File: src/rtl/stage_fetch_pkg.sv
// Shared constants and payload types for the fetch stage and its instruction queue.
package stage_fetch_pkg;

    localparam int unsigned XLEN = 32;

    localparam logic [XLEN-1:0] NOP_INSTR        = 32'h0000_0013;
    localparam logic [XLEN-1:0] RESET_PC_DEFAULT = 32'h0000_2000;

    localparam logic [1:0] PC_SEL_PLUS4  = 2'b00;
    localparam logic [1:0] PC_SEL_JUMP   = 2'b01;
    localparam logic [1:0] PC_SEL_BRANCH = 2'b10;

    typedef struct packed {
        logic [XLEN-1:0] pc;
        logic [XLEN-1:0] instr;
    } fetch_entry_t;

    function automatic logic [XLEN-1:0] align_word(input logic [XLEN-1:0] addr);
        return {addr[XLEN-1:2], 2'b00};
    endfunction

endpackage

File: src/rtl/stage_fetch_fetch_buffer.sv
// In-order instruction queue holding {pc, instr} pairs; flush wins over push.
module fetch_buffer
    import stage_fetch_pkg::*;
#(
    parameter int unsigned DEPTH = 2
)(
    input  logic                   clk,
    input  logic                   rst,
    input  logic                   push,
    input  fetch_entry_t           push_data,
    input  logic                   pop,
    input  logic                   flush,
    output fetch_entry_t           head,
    output logic [$clog2(DEPTH):0] count
);

    localparam int unsigned PW = $clog2(DEPTH);
    localparam int unsigned CW = PW + 1;

    fetch_entry_t    mem [DEPTH];
    logic [PW-1:0]   rd_ptr;
    logic [PW-1:0]   wr_ptr;

    always_ff @(posedge clk or negedge rst) begin
        if (!rst) begin
            rd_ptr <= '0;
            wr_ptr <= '0;
            count  <= '0;
        end else if (flush) begin
            rd_ptr <= '0;
            wr_ptr <= '0;
            count  <= '0;
        end else begin
            if (push) wr_ptr <= wr_ptr + PW'(1);
            if (pop)  rd_ptr <= rd_ptr + PW'(1);
            count <= count + CW'(push) - CW'(pop);
        end
    end

    // Storage needs no reset: count gates every read.
    always_ff @(posedge clk) begin
        if (push && !flush) mem[wr_ptr] <= push_data;
    end

    assign head = mem[rd_ptr];

endmodule

File: src/rtl/stage_fetch.sv
// Fetch stage: issues imem requests under a credit limit, queues responses, handles redirects.
// Optional FETCH_PERF_CNT_EN adds bubble/redirect performance counters.
module stage_fetch
    import stage_fetch_pkg::*;
#(
    parameter logic [XLEN-1:0] RESET_PC  = RESET_PC_DEFAULT,
    parameter int unsigned     BUF_DEPTH = 2
)(
    input  logic            clk,
    input  logic            rst,
    output logic            imem_req_valid,
    input  logic            imem_req_ready,
    output logic [XLEN-1:0] imem_req_addr,
    input  logic            imem_resp_valid,
    input  logic [XLEN-1:0] imem_resp_data,
    input  logic            stallD,
    input  logic [1:0]      pc_selD,
    input  logic [XLEN-1:0] branch_targetD,
    input  logic [XLEN-1:0] jump_targetD,
    output logic [XLEN-1:0] instrD,
    output logic [XLEN-1:0] pcD,
    output logic            validD
`ifdef FETCH_PERF_CNT_EN
    ,
    output logic [31:0]     perf_bubbles,
    output logic [31:0]     perf_redirects
`endif
);

    localparam int unsigned CW = $clog2(BUF_DEPTH) + 1;
    localparam int unsigned OW = CW + 1;

    logic [XLEN-1:0] fetch_pc;
    logic [XLEN-1:0] resp_pc;
    logic [XLEN-1:0] target;
    logic [CW-1:0]   outst;
    logic [CW-1:0]   drop_cnt;
    logic [CW-1:0]   count;
    logic [OW-1:0]   occupancy;
    logic            redir;
    logic            issue_hs;
    logic            resp_accept;
    logic            push;
    logic            pop;
    fetch_entry_t    head;
    fetch_entry_t    push_data;

    assign validD    = (count != '0);
    assign pop       = validD && !stallD;
    assign redir     = pop && (pc_selD != PC_SEL_PLUS4);
    assign target    = align_word((pc_selD == PC_SEL_BRANCH) ? branch_targetD : jump_targetD);
    assign occupancy = OW'(outst) + OW'(count);

    // Request valid depends only on registered credit state and redirect, never on ready.
    assign imem_req_valid = rst && (occupancy < OW'(BUF_DEPTH)) && !redir;
    assign imem_req_addr  = fetch_pc;
    assign issue_hs       = imem_req_valid && imem_req_ready;

    assign resp_accept = imem_resp_valid && (outst != '0);
    assign push        = resp_accept && (drop_cnt == '0);
    assign push_data   = '{pc: resp_pc, instr: imem_resp_data};

    assign instrD = validD ? head.instr : NOP_INSTR;
    assign pcD    = validD ? head.pc : '0;

    always_ff @(posedge clk or negedge rst) begin
        if (!rst) begin
            fetch_pc <= RESET_PC;
            resp_pc  <= RESET_PC;
            outst    <= '0;
            drop_cnt <= '0;
        end else begin
            outst <= outst + CW'(issue_hs) - CW'(resp_accept);
            if (redir) begin
                fetch_pc <= target;
                resp_pc  <= target;
                drop_cnt <= outst + drop_cnt - CW'(resp_accept);
            end else begin
                if (issue_hs) fetch_pc <= fetch_pc + XLEN'(4);
                if (resp_accept) begin
                    if (drop_cnt != '0) drop_cnt <= drop_cnt - CW'(1);
                    else                resp_pc  <= resp_pc + XLEN'(4);
                end
            end
        end
    end

    fetch_buffer #(
        .DEPTH (BUF_DEPTH)
    ) u_fetch_buffer (
        .clk       (clk),
        .rst       (rst),
        .push      (push),
        .push_data (push_data),
        .pop       (pop),
        .flush     (redir),
        .head      (head),
        .count     (count)
    );

`ifdef FETCH_PERF_CNT_EN
    // Saturating event counters.
    always_ff @(posedge clk or negedge rst) begin
        if (!rst) begin
            perf_bubbles   <= '0;
            perf_redirects <= '0;
        end else begin
            if (!validD && !stallD && (perf_bubbles != '1))
                perf_bubbles <= perf_bubbles + 32'd1;
            if (redir && (perf_redirects != '1))
                perf_redirects <= perf_redirects + 32'd1;
        end
    end
`endif

endmodule

File: config.mk
export PLATFORM = asap7
export DESIGN_NAME = stage_fetch
export DESIGN_NICKNAME = d
export VERILOG_FILES = /design/src/rtl/stage_fetch_pkg.sv /design/src/rtl/stage_fetch_fetch_buffer.sv /design/src/rtl/stage_fetch.sv
export SDC_FILE = /design/constraint.sdc
export NUM_CORES = 1
export LEC_CHECK = 0
export BUFFER_PORTS_ARGS = -buffer_cell BUFx3_ASAP7_75t_R
export CORE_UTILIZATION = 55
export CORNER = TC
export CTS_CLUSTER_DIAMETER = 25
export DETAILED_ROUTE_END_ITERATION = 10
export GPL_TIMING_DRIVEN = 0
export PLACE_DENSITY = 0.8
export SETUP_SLACK_MARGIN = 40.0
export SYNTH_ARGS = -nofsm -noshare
export SYNTH_HDL_FRONTEND = slang
export SYNTH_SLANG_ARGS = --single-unit
File: constraint.sdc
# times in ps, capacitances in fF
create_clock -name clk -period 371 [get_ports clk]
set_input_delay 37.1 -clock clk [delete_from_list [all_inputs] [get_ports clk]]
set_output_delay 37.1 -clock clk [all_outputs]
set_load 1 [all_outputs]
==> results of run 1 <==
==> registers in the layout, indices dropped and copies added, names as in the netlist <==
signal,cells
u_fetch_buffer.mem,124
u_fetch_buffer.count,2
imem_req_addr,30
u_fetch_buffer.rd_ptr,1
outst,2
drop_cnt,2
resp_pc,30
u_fetch_buffer.wr_ptr,1
==> synthesized netlist by cell type (all sizes together), types with 20 or more instances <==
master	count
INV	109
AO21	124
AOI21	31
OA211	62
OA21	94
AND3	40
XNOR2	20
OAI21	22
NOR2	44
DFFHQN	124
OR3	33
AND2	72
OR4	40
BUF	92
NAND2	127
DFFASRHQN	68
==> kinds of logic after synthesis <==
family	after synthesis
simple gates	389
flops	192
compound gates	357
xor+xnor	29
buf+inv	201
other cells	2
==> critical path, delay by kind of cell, from the launching register on <==
family	cells	cell delay (ps)
buf+inv	4	83
flops	1	58
simple gates	2	66
==> power breakdown <==
part           switching (mW)  leakage, nW  total, mW  internal (mW)
Sequential              0.211         39.5       1.30           1.09
Combinational           0.686          131       1.49          0.809
Clock                   0.286         8.00      0.515          0.229
==> worst max-delay path by stage <==
| stage | from | slack (ps) | end |
|---|---|---|---|
| after floorplan | resp_pc[9]$_DFFE_PN0P_ | 44 | resp_pc[30]$_DFFE_PN0P_ |
| after global placement | rst | -10 | imem_req_addr[24]$_DFFE_PN0P_ |
| after detailed placement | rst | -8 | imem_req_addr[30]$_DFFE_PN0P_ |
| after CTS | u_fetch_buffer.count[0]$_DFF_PN0_ | 32 | imem_req_valid |
| after global routing | u_fetch_buffer.count[1]$_DFF_PN0_ | 32 | instrD[15] |
| final | u_fetch_buffer.count[0]$_DFF_PN0_ | 40 | imem_req_valid |
==> what timing repair did <==
action / CTS / global route
cloned: 0 / 0
setup buffers: 19 / 22
resized for setup: 30 / 23
pin swaps: 4 / 6
endpoints found under the hold margin: 145 / 41
hold buffers: 86 / 25
setup endpoints to repair: 104 / 98
==> stage by stage <==
| step | hold slack [ps] | setup TNS (ps) | power [mW] | worst slack [ps] |
|---|---|---|---|---|
| 2_1_floorplan | 10.4 | 0 | 2.33 | 43.6 |
| 3_3_place_gp | 53.4 | -78.1 | 2.67 | -10.3 |
| 3_5_place_dp | 53.8 | -49.2 | 2.68 | -8.33 |
| 4_1_cts | 0.0103 | 0 | 3.24 | 31.7 |
| 5_1_grt | -0.357 | 0 | 3.41 | 31.7 |
| 6_report | 3.47 | 0 | 3.31 | 39.8 |
==> routing by layer <==
layer | GRT usage (%) | vias to the layer above | wire, um
M1 | - | 4757 | -
M4 | 4.67 | 157 | 588
M6 | 0 | 0 | 3
M3 | 27.1 | 1133 | 1900
M5 | 2.81 | 2 | 115
M7 | 0 | - | 0
M2 | 31.3 | 6709 | 1310
==> cell type report <==
type / count / area, um^2 / area share, %
clock buffer: 18 / 3.44 / 1.76
tie: 72 / 3.15 / 1.61
timing repair buffer: 341 / 28.2 / 14.5
clock inverter: 14 / 4.14 / 2.12
buffer: 92 / 8.05 / 4.12
inverter: 109 / 4.77 / 2.44
multi-input combinational: 775 / 77.9 / 39.9
sequential: 192 / 61.9 / 31.7
tap: 122 / 3.56 / 1.82
==> impl_metrics.toml, run 1 <==
[synthesis]
synthesis.instances = 1170
synth-adder-area-share_pct = 0
ys_top_cells_by_area = "DFFHQNx1_ASAP7_75t_R 24%, DFFASRHQNx1_ASAP7_75t_R 17%, NAND2x1_ASAP7_75t_R 7.3%"
async_reset_ff_share_pct = 35.4
netlist.top_cell.by_area = "DFFHQNx1_ASAP7_75t_R"
yosys_warnings = 1
synth-simple-area-share_pct = 23.4
synth_seq_cells = 192
synth_top_area_share_pct = 23.9
yosysSeqAreaShare_pct = 41.0
synth_comb_area_leader = "compound AO/OA/AOI/OAI gates"
synth_xor_area_share_pct = 3.08
synth-main-ff-cell = "DFFHQNx1_ASAP7_75t_R"
yosys.cell_types.count = 34
area_fraction_in_compound_gates_after_synthesis_pct = 24.8
synth.avg_cell_area_um2 = 0.129
syn_area_um2 = 151

[drt]
postRouteWirelength_um = 3910
routed_via_density = 7.35
post_drt_wl_per_cell_um = 2.26
iteration_count_of_the_initial_detailed_routing_pass = 4
route.vias.total = 12758
drtAntennaViolNets = 0
drt_iter0_markers = 315
remaining_drc_errors = 0

[power_and_ir_drop]
p_leak_nw = 179
ir_worst_vdd_uv = 10500
power.density_nw_per_um2 = 17000

[clock_network]
path_clk_slew_ps = 21
count_of_h_tree_levels_built_during_cts = 4
tritoncts = "done"
cts_inserted_buffers = 17
clock_path_buffers = 2
worstSkewPairLatency_ps = 90
root_buffer = "BUFx4_ASAP7_75t_R"
clock-sinks = 192

[worst_setup_path]
critical_path.most_common_cell = "BUFx3_ASAP7_75t_R"
arrival_time_at_the_worst_endpoint_ps = 294
r2r-start = "u_fetch_buffer.count[0]$_DFF_PN0_"
worst_setup_path_start_kind = "flip-flop"
worst_case_reg_to_reg_path_depth = 9
slowest_delay_ps = 58
reg_to_reg_setup_timing_slack_ps = 41
cp.required_ps = 334
crit_path_max_fanout = 5
worst_setup_path_end_kind = "output pin"
worstReg2RegEnd = "imem_req_addr[14]$_DFFE_PN0P_"
cpMaxStageDelayCell = "DFFASRHQNx1_ASAP7_75t_R"
critical_path_class = "reg2out"
crit_chain = "BUFx3 > BUFx3 > BUFx3 > OR2x2 > AND5x2 > BUFx3"

[cells_and_area]
commonest_cells_after_routing_fill_and_taps_aside = "249 x BUFx3_ASAP7_75t_R, 168 x BUFx2_ASAP7_75t_R, 126 x NAND2x1_ASAP7_75t_R"
mostFrequentLayoutCell = "BUFx3_ASAP7_75t_R"
antennaDiodeCount = 0
final-instance-count-excl-fill = 1735
areaGrowthSynthToFinish_pct = 29.1
layout.cell_area.non_filler_um2 = 195
final_net_count = 1703
nFillCells = 1326
final_core_utilization_pct = 71.7
drive_gt1_share_pct = 46.1

[global_route]
grt_first_pass_wirelength_um = 5910
globalRouteOverflowTotal = 0
grt_start_max_net_pins = 68
grt_pass1_vias = 11397
global_route.usage.total_pct = 13.5

[die]
die_h_um = 18.6
number_of_i_o_pins = 201
core_box_area_um2 = 272
die_w_um = 18.6
core.rowCount = 61
initial_standard_cell_utilization_of_the_core_pct = 55.5
die-area_um2 = 345

[min_path]
min-delay-start = "imem_resp_data[27]"
whs_path_depth = 4
worst_hold_path.endpoint = "u_fetch_buffer.mem[1][27]$_DFFE_PP_"
hp-class = "in2reg"

[sta]
relSlewSlack_pct = 27.6
maxSlewViolCount = 0
finalClockSkew_ps = 8.50
rsz0062_at_grt = "yes"
time_the_worst_path_needs_with_i_o_delays_and_setup_ps = 331
tightestPinTransition_ps = 232
maximum_clock_frequency_ghz = 3.02
setup_viol = 0
fin_crit_sh_pct = 89.3
report.final.hold_viol_count = 0

[job]
max_cap_viol_count = 0

[place]
port_buffers = 189
detailed_place.area_um2 = 174
routabilityCongestion = 0.577
dp.final_hpwl_um = 2780
cell_count_after_placement = 1551

[run_status]
status = "completed"
Power figures use the tool's default switching activity.
==> inputs of run 2 (changes only) <==
--- a/config.mk
+++ b/config.mk
@@ -11,8 +11,10 @@
 export CTS_CLUSTER_DIAMETER = 25
 export DETAILED_ROUTE_END_ITERATION = 10
 export GPL_TIMING_DRIVEN = 0
-export PLACE_DENSITY = 0.8
+export PLACE_DENSITY = 0.79
 export SETUP_SLACK_MARGIN = 40.0
 export SYNTH_ARGS = -nofsm -noshare
 export SYNTH_HDL_FRONTEND = slang
+export SYNTH_HIERARCHICAL = 1
+export SYNTH_MINIMUM_KEEP_SIZE = 0
 export SYNTH_SLANG_ARGS = --single-unit
==> impl_metrics.toml, run 2 <==
[place]
port_buffers = 194
routabilityCongestion = 0.570
cell_count_after_placement = 1686
dp.final_hpwl_um = 2780
detailed_place.area_um2 = 189

[synthesis]
ys_top_cells_by_area = "DFFHQNx1_ASAP7_75t_R 23%, DFFASRHQNx1_ASAP7_75t_R 16%, NOR2x1_ASAP7_75t_R 7.8%"
synth.most_common_cell = "NOR2x1_ASAP7_75t_R"
synthesis.instances = 1295
synth_common_cells = "146 x NOR2x1_ASAP7_75t_R, 145 x INVx1_ASAP7_75t_R, 128 x DFFHQNx1_ASAP7_75t_R"
netlist.top_cell.by_area = "DFFHQNx1_ASAP7_75t_R"
yosysSeqAreaShare_pct = 38.6
synth_top_area_share_pct = 22.8
synth_seq_cells = 196
async_reset_ff_share_pct = 34.7
yosys.cell_types.count = 42
synth-main-ff-cell = "DFFHQNx1_ASAP7_75t_R"
yosys_warnings = 33
syn_area_um2 = 164
synth.avg_cell_area_um2 = 0.126

[drt]
drtAntennaViolNets = 0
post_drt_wl_per_cell_um = 2.39
route.m4.wl_um = 563
routed_via_density = 7.22
route.vias.total = 13719
routed-wl-m3_um = 2380
postRouteWirelength_um = 4530
drt_iter0_markers = 349
wirelength_m2_um = 1500
remaining_drc_errors = 0
iteration_count_of_the_initial_detailed_routing_pass = 4

[clock_network]
root_buffer = "BUFx4_ASAP7_75t_R"
count_of_h_tree_levels_built_during_cts = 4
clock_path_buffers = 2
path_clk_slew_ps = 21
tritoncts = "done"
clock-sinks = 196
worstSkewPairLatency_ps = 88
cts_inserted_buffers = 17

[sta]
relSlewSlack_pct = 59.5
maxSlewViolCount = 0
tightestPinTransition_ps = 129
rsz0062_at_grt = "yes"
time_the_worst_path_needs_with_i_o_delays_and_setup_ps = 359
setup_viol = 0
maximum_clock_frequency_ghz = 2.78
hold_slack_ps = 2.90
report.final.hold_viol_count = 0
fin_crit_sh_pct = 96.8
finalClockSkew_ps = 7.06

[global_route]
grt_first_pass_wirelength_um = 6470
globalRouteOverflowTotal = 0
grt_start_max_net_pins = 57
groute.layer.m2.usage_pct = 30.0
grt.m3_usage_pct = 30.0
grt_pass1_vias = 12461
globalRoutem4Util_pct = 3.81
busiest_layer = "M2"
global_route.usage.total_pct = 13.8

[die]
initial_standard_cell_utilization_of_the_core_pct = 56.0
die-area_um2 = 370
number_of_i_o_pins = 201
die_h_um = 19.2
core.rowCount = 63
die_w_um = 19.2
core_box_area_um2 = 292

[cells_and_area]
commonest_cells_after_routing_fill_and_taps_aside = "237 x BUFx3_ASAP7_75t_R, 140 x INVx1_ASAP7_75t_R, 128 x DFFHQNx1_ASAP7_75t_R"
final-instance-count-excl-fill = 1900
regMostFlops = "u_fetch_buffer/mem"
final_net_count = 1864
mostFrequentLayoutCell = "BUFx3_ASAP7_75t_R"
areaGrowthSynthToFinish_pct = 39.1
antennaDiodeCount = 0
largest_register_ffs = 128
drive_gt1_share_pct = 51.9
nFillCells = 1268
layout.cell_area.non_filler_um2 = 228

[power_and_ir_drop]
p_leak_nw = 227
p_total_mw = 4.30
ir_worst_vdd_uv = 8420
power.density_nw_per_um2 = 18900

[worst_setup_path]
worst_setup_path_end_kind = "flip-flop"
arrival_time_at_the_worst_endpoint_ps = 439
cp.required_ps = 451
critical_path_class = "reg2reg"
critPathTopFamily = "buffers and inverters"
crit_chain = "INVx2 > NOR2x2 > OR3x1 > BUFx3 > INVx5 > BUFx6f > BUFx12f > INVx8 > AND3x1 > BUFx6f > BUFx6f > BUFx12f > BUFx12f > AO21x2"
crit_path_max_fanout = 7
cp.buffers_inverters = 10
cpMaxStageDelayCell = "DFFASRHQNx1_ASAP7_75t_R"
slowest_delay_ps = 66
worst_setup_path_start_kind = "flip-flop"

[min_path]
hp-class = "in2reg"

[job]
max_cap_viol_count = 0

[run_status]
status = "completed"
[run 2: worst paths after layout]
kind | slack [ps] | endpoint | depth (start not counted) | from
setup / recovery | 12 | u_fetch_buffer/mem[0][62]$_DFFE_PP_ | 14 | u_fetch_buffer/count[0]$_DFF_PN0_
hold / removal | 3 | u_fetch_buffer/mem[1][6]$_DFFE_PP_ | 4 | imem_resp_data[6]
setup reg to reg | 12 | u_fetch_buffer/mem[0][62]$_DFFE_PP_ | 14 | u_fetch_buffer/count[0]$_DFF_PN0_
hold reg to reg | 68 | imem_req_addr[21]$_DFFE_PN0P_ | 1 | imem_req_addr[21]$_DFFE_PN0P_
max in group asynchronous | 281 | imem_req_addr[26]$_DFFE_PN0P_ | 6 | rst
min in group asynchronous | 15 | resp_pc[11]$_DFFE_PN0P_ | 5 | rst
[run 2: final cells by class]
cell class | count | area, um^2 | share of cell area [%]
tap | 126 | 3.67 | 1.61
timing repair buffer | 375 | 37.5 | 16.5
multi-input combinational | 863 | 91.9 | 40.4
sequential | 196 | 63.1 | 27.7
clock buffer | 27 | 6.14 | 2.70
inverter | 146 | 6.75 | 2.97
clock inverter | 5 | 0.481 | 0.211
buffer | 87 | 14.6 | 6.43
timing repair inverter | 1 | 0.146 | 0.0641
tie | 74 | 3.24 | 1.42
[run 2: report_power, final]
group	internal [mW]	leakage, nW	total [mW]	switching [mW]
sequential	1.11	40.4	1.44	0.335
combinational	1.36	177	2.26	0.896
clock	0.357	9.93	0.599	0.242
[run 2: logic make-up (layout without fill, tap and decap cells)]
family	Yosys count	after routing	share of synthesized area, %
compound gates	347	347	22.0
xor+xnor	27	27	2.65
buf+inv	233	641	9.45
flops	196	196	38.6
other cells	3	74	0.0802
simple gates	489	489	27.2
[run 2: what timing repair did]
item                       CTS  global route
hold endpoints to repair   149             5
setup endpoints to repair  227           213
setup buffers               33            13
pin swaps                    6             7
cloned                      24            11
hold buffers                96             5
[run 2: metal layers]
layer  part of all wire [%]  vias up
M5                      2.1        0
M2                       33     7405
M6                        0        0
M7                        0        -
M1                        -     5150
M3                       52     1065
M4                       12       99
[run 2: worst register-to-register path, stage delays in order, from the launching register on]
cell and delay (ps):
DFFASRHQNx1_ASAP7_75t_R 66, INVx2_ASAP7_75t_R 18, NOR2x2_ASAP7_75t_R 15, OR3x1_ASAP7_75t_R 34, BUFx3_ASAP7_75t_R 26, INVx5_ASAP7_75t_R 10
BUFx6f_ASAP7_75t_R 18, BUFx12f_ASAP7_75t_R 19, INVx8_ASAP7_75t_R 11, AND3x1_ASAP7_75t_R 18, BUFx6f_ASAP7_75t_R 23, BUFx6f_ASAP7_75t_R 30
BUFx12f_ASAP7_75t_R 20, BUFx12f_ASAP7_75t_R 22, AO21x2_ASAP7_75t_R 24
[run 2: through the flow]
step	setup slack [ps]	utilization [%]	TNS [ps]
2_1_floorplan	33.7	-	0
3_3_place_gp	-19.6	64.6	-1590
3_5_place_dp	-21.2	64.6	-1680
4_1_cts	16.1	75.5	0
5_1_grt	3.51	77.9	0
6_report	11.9	77.9	0
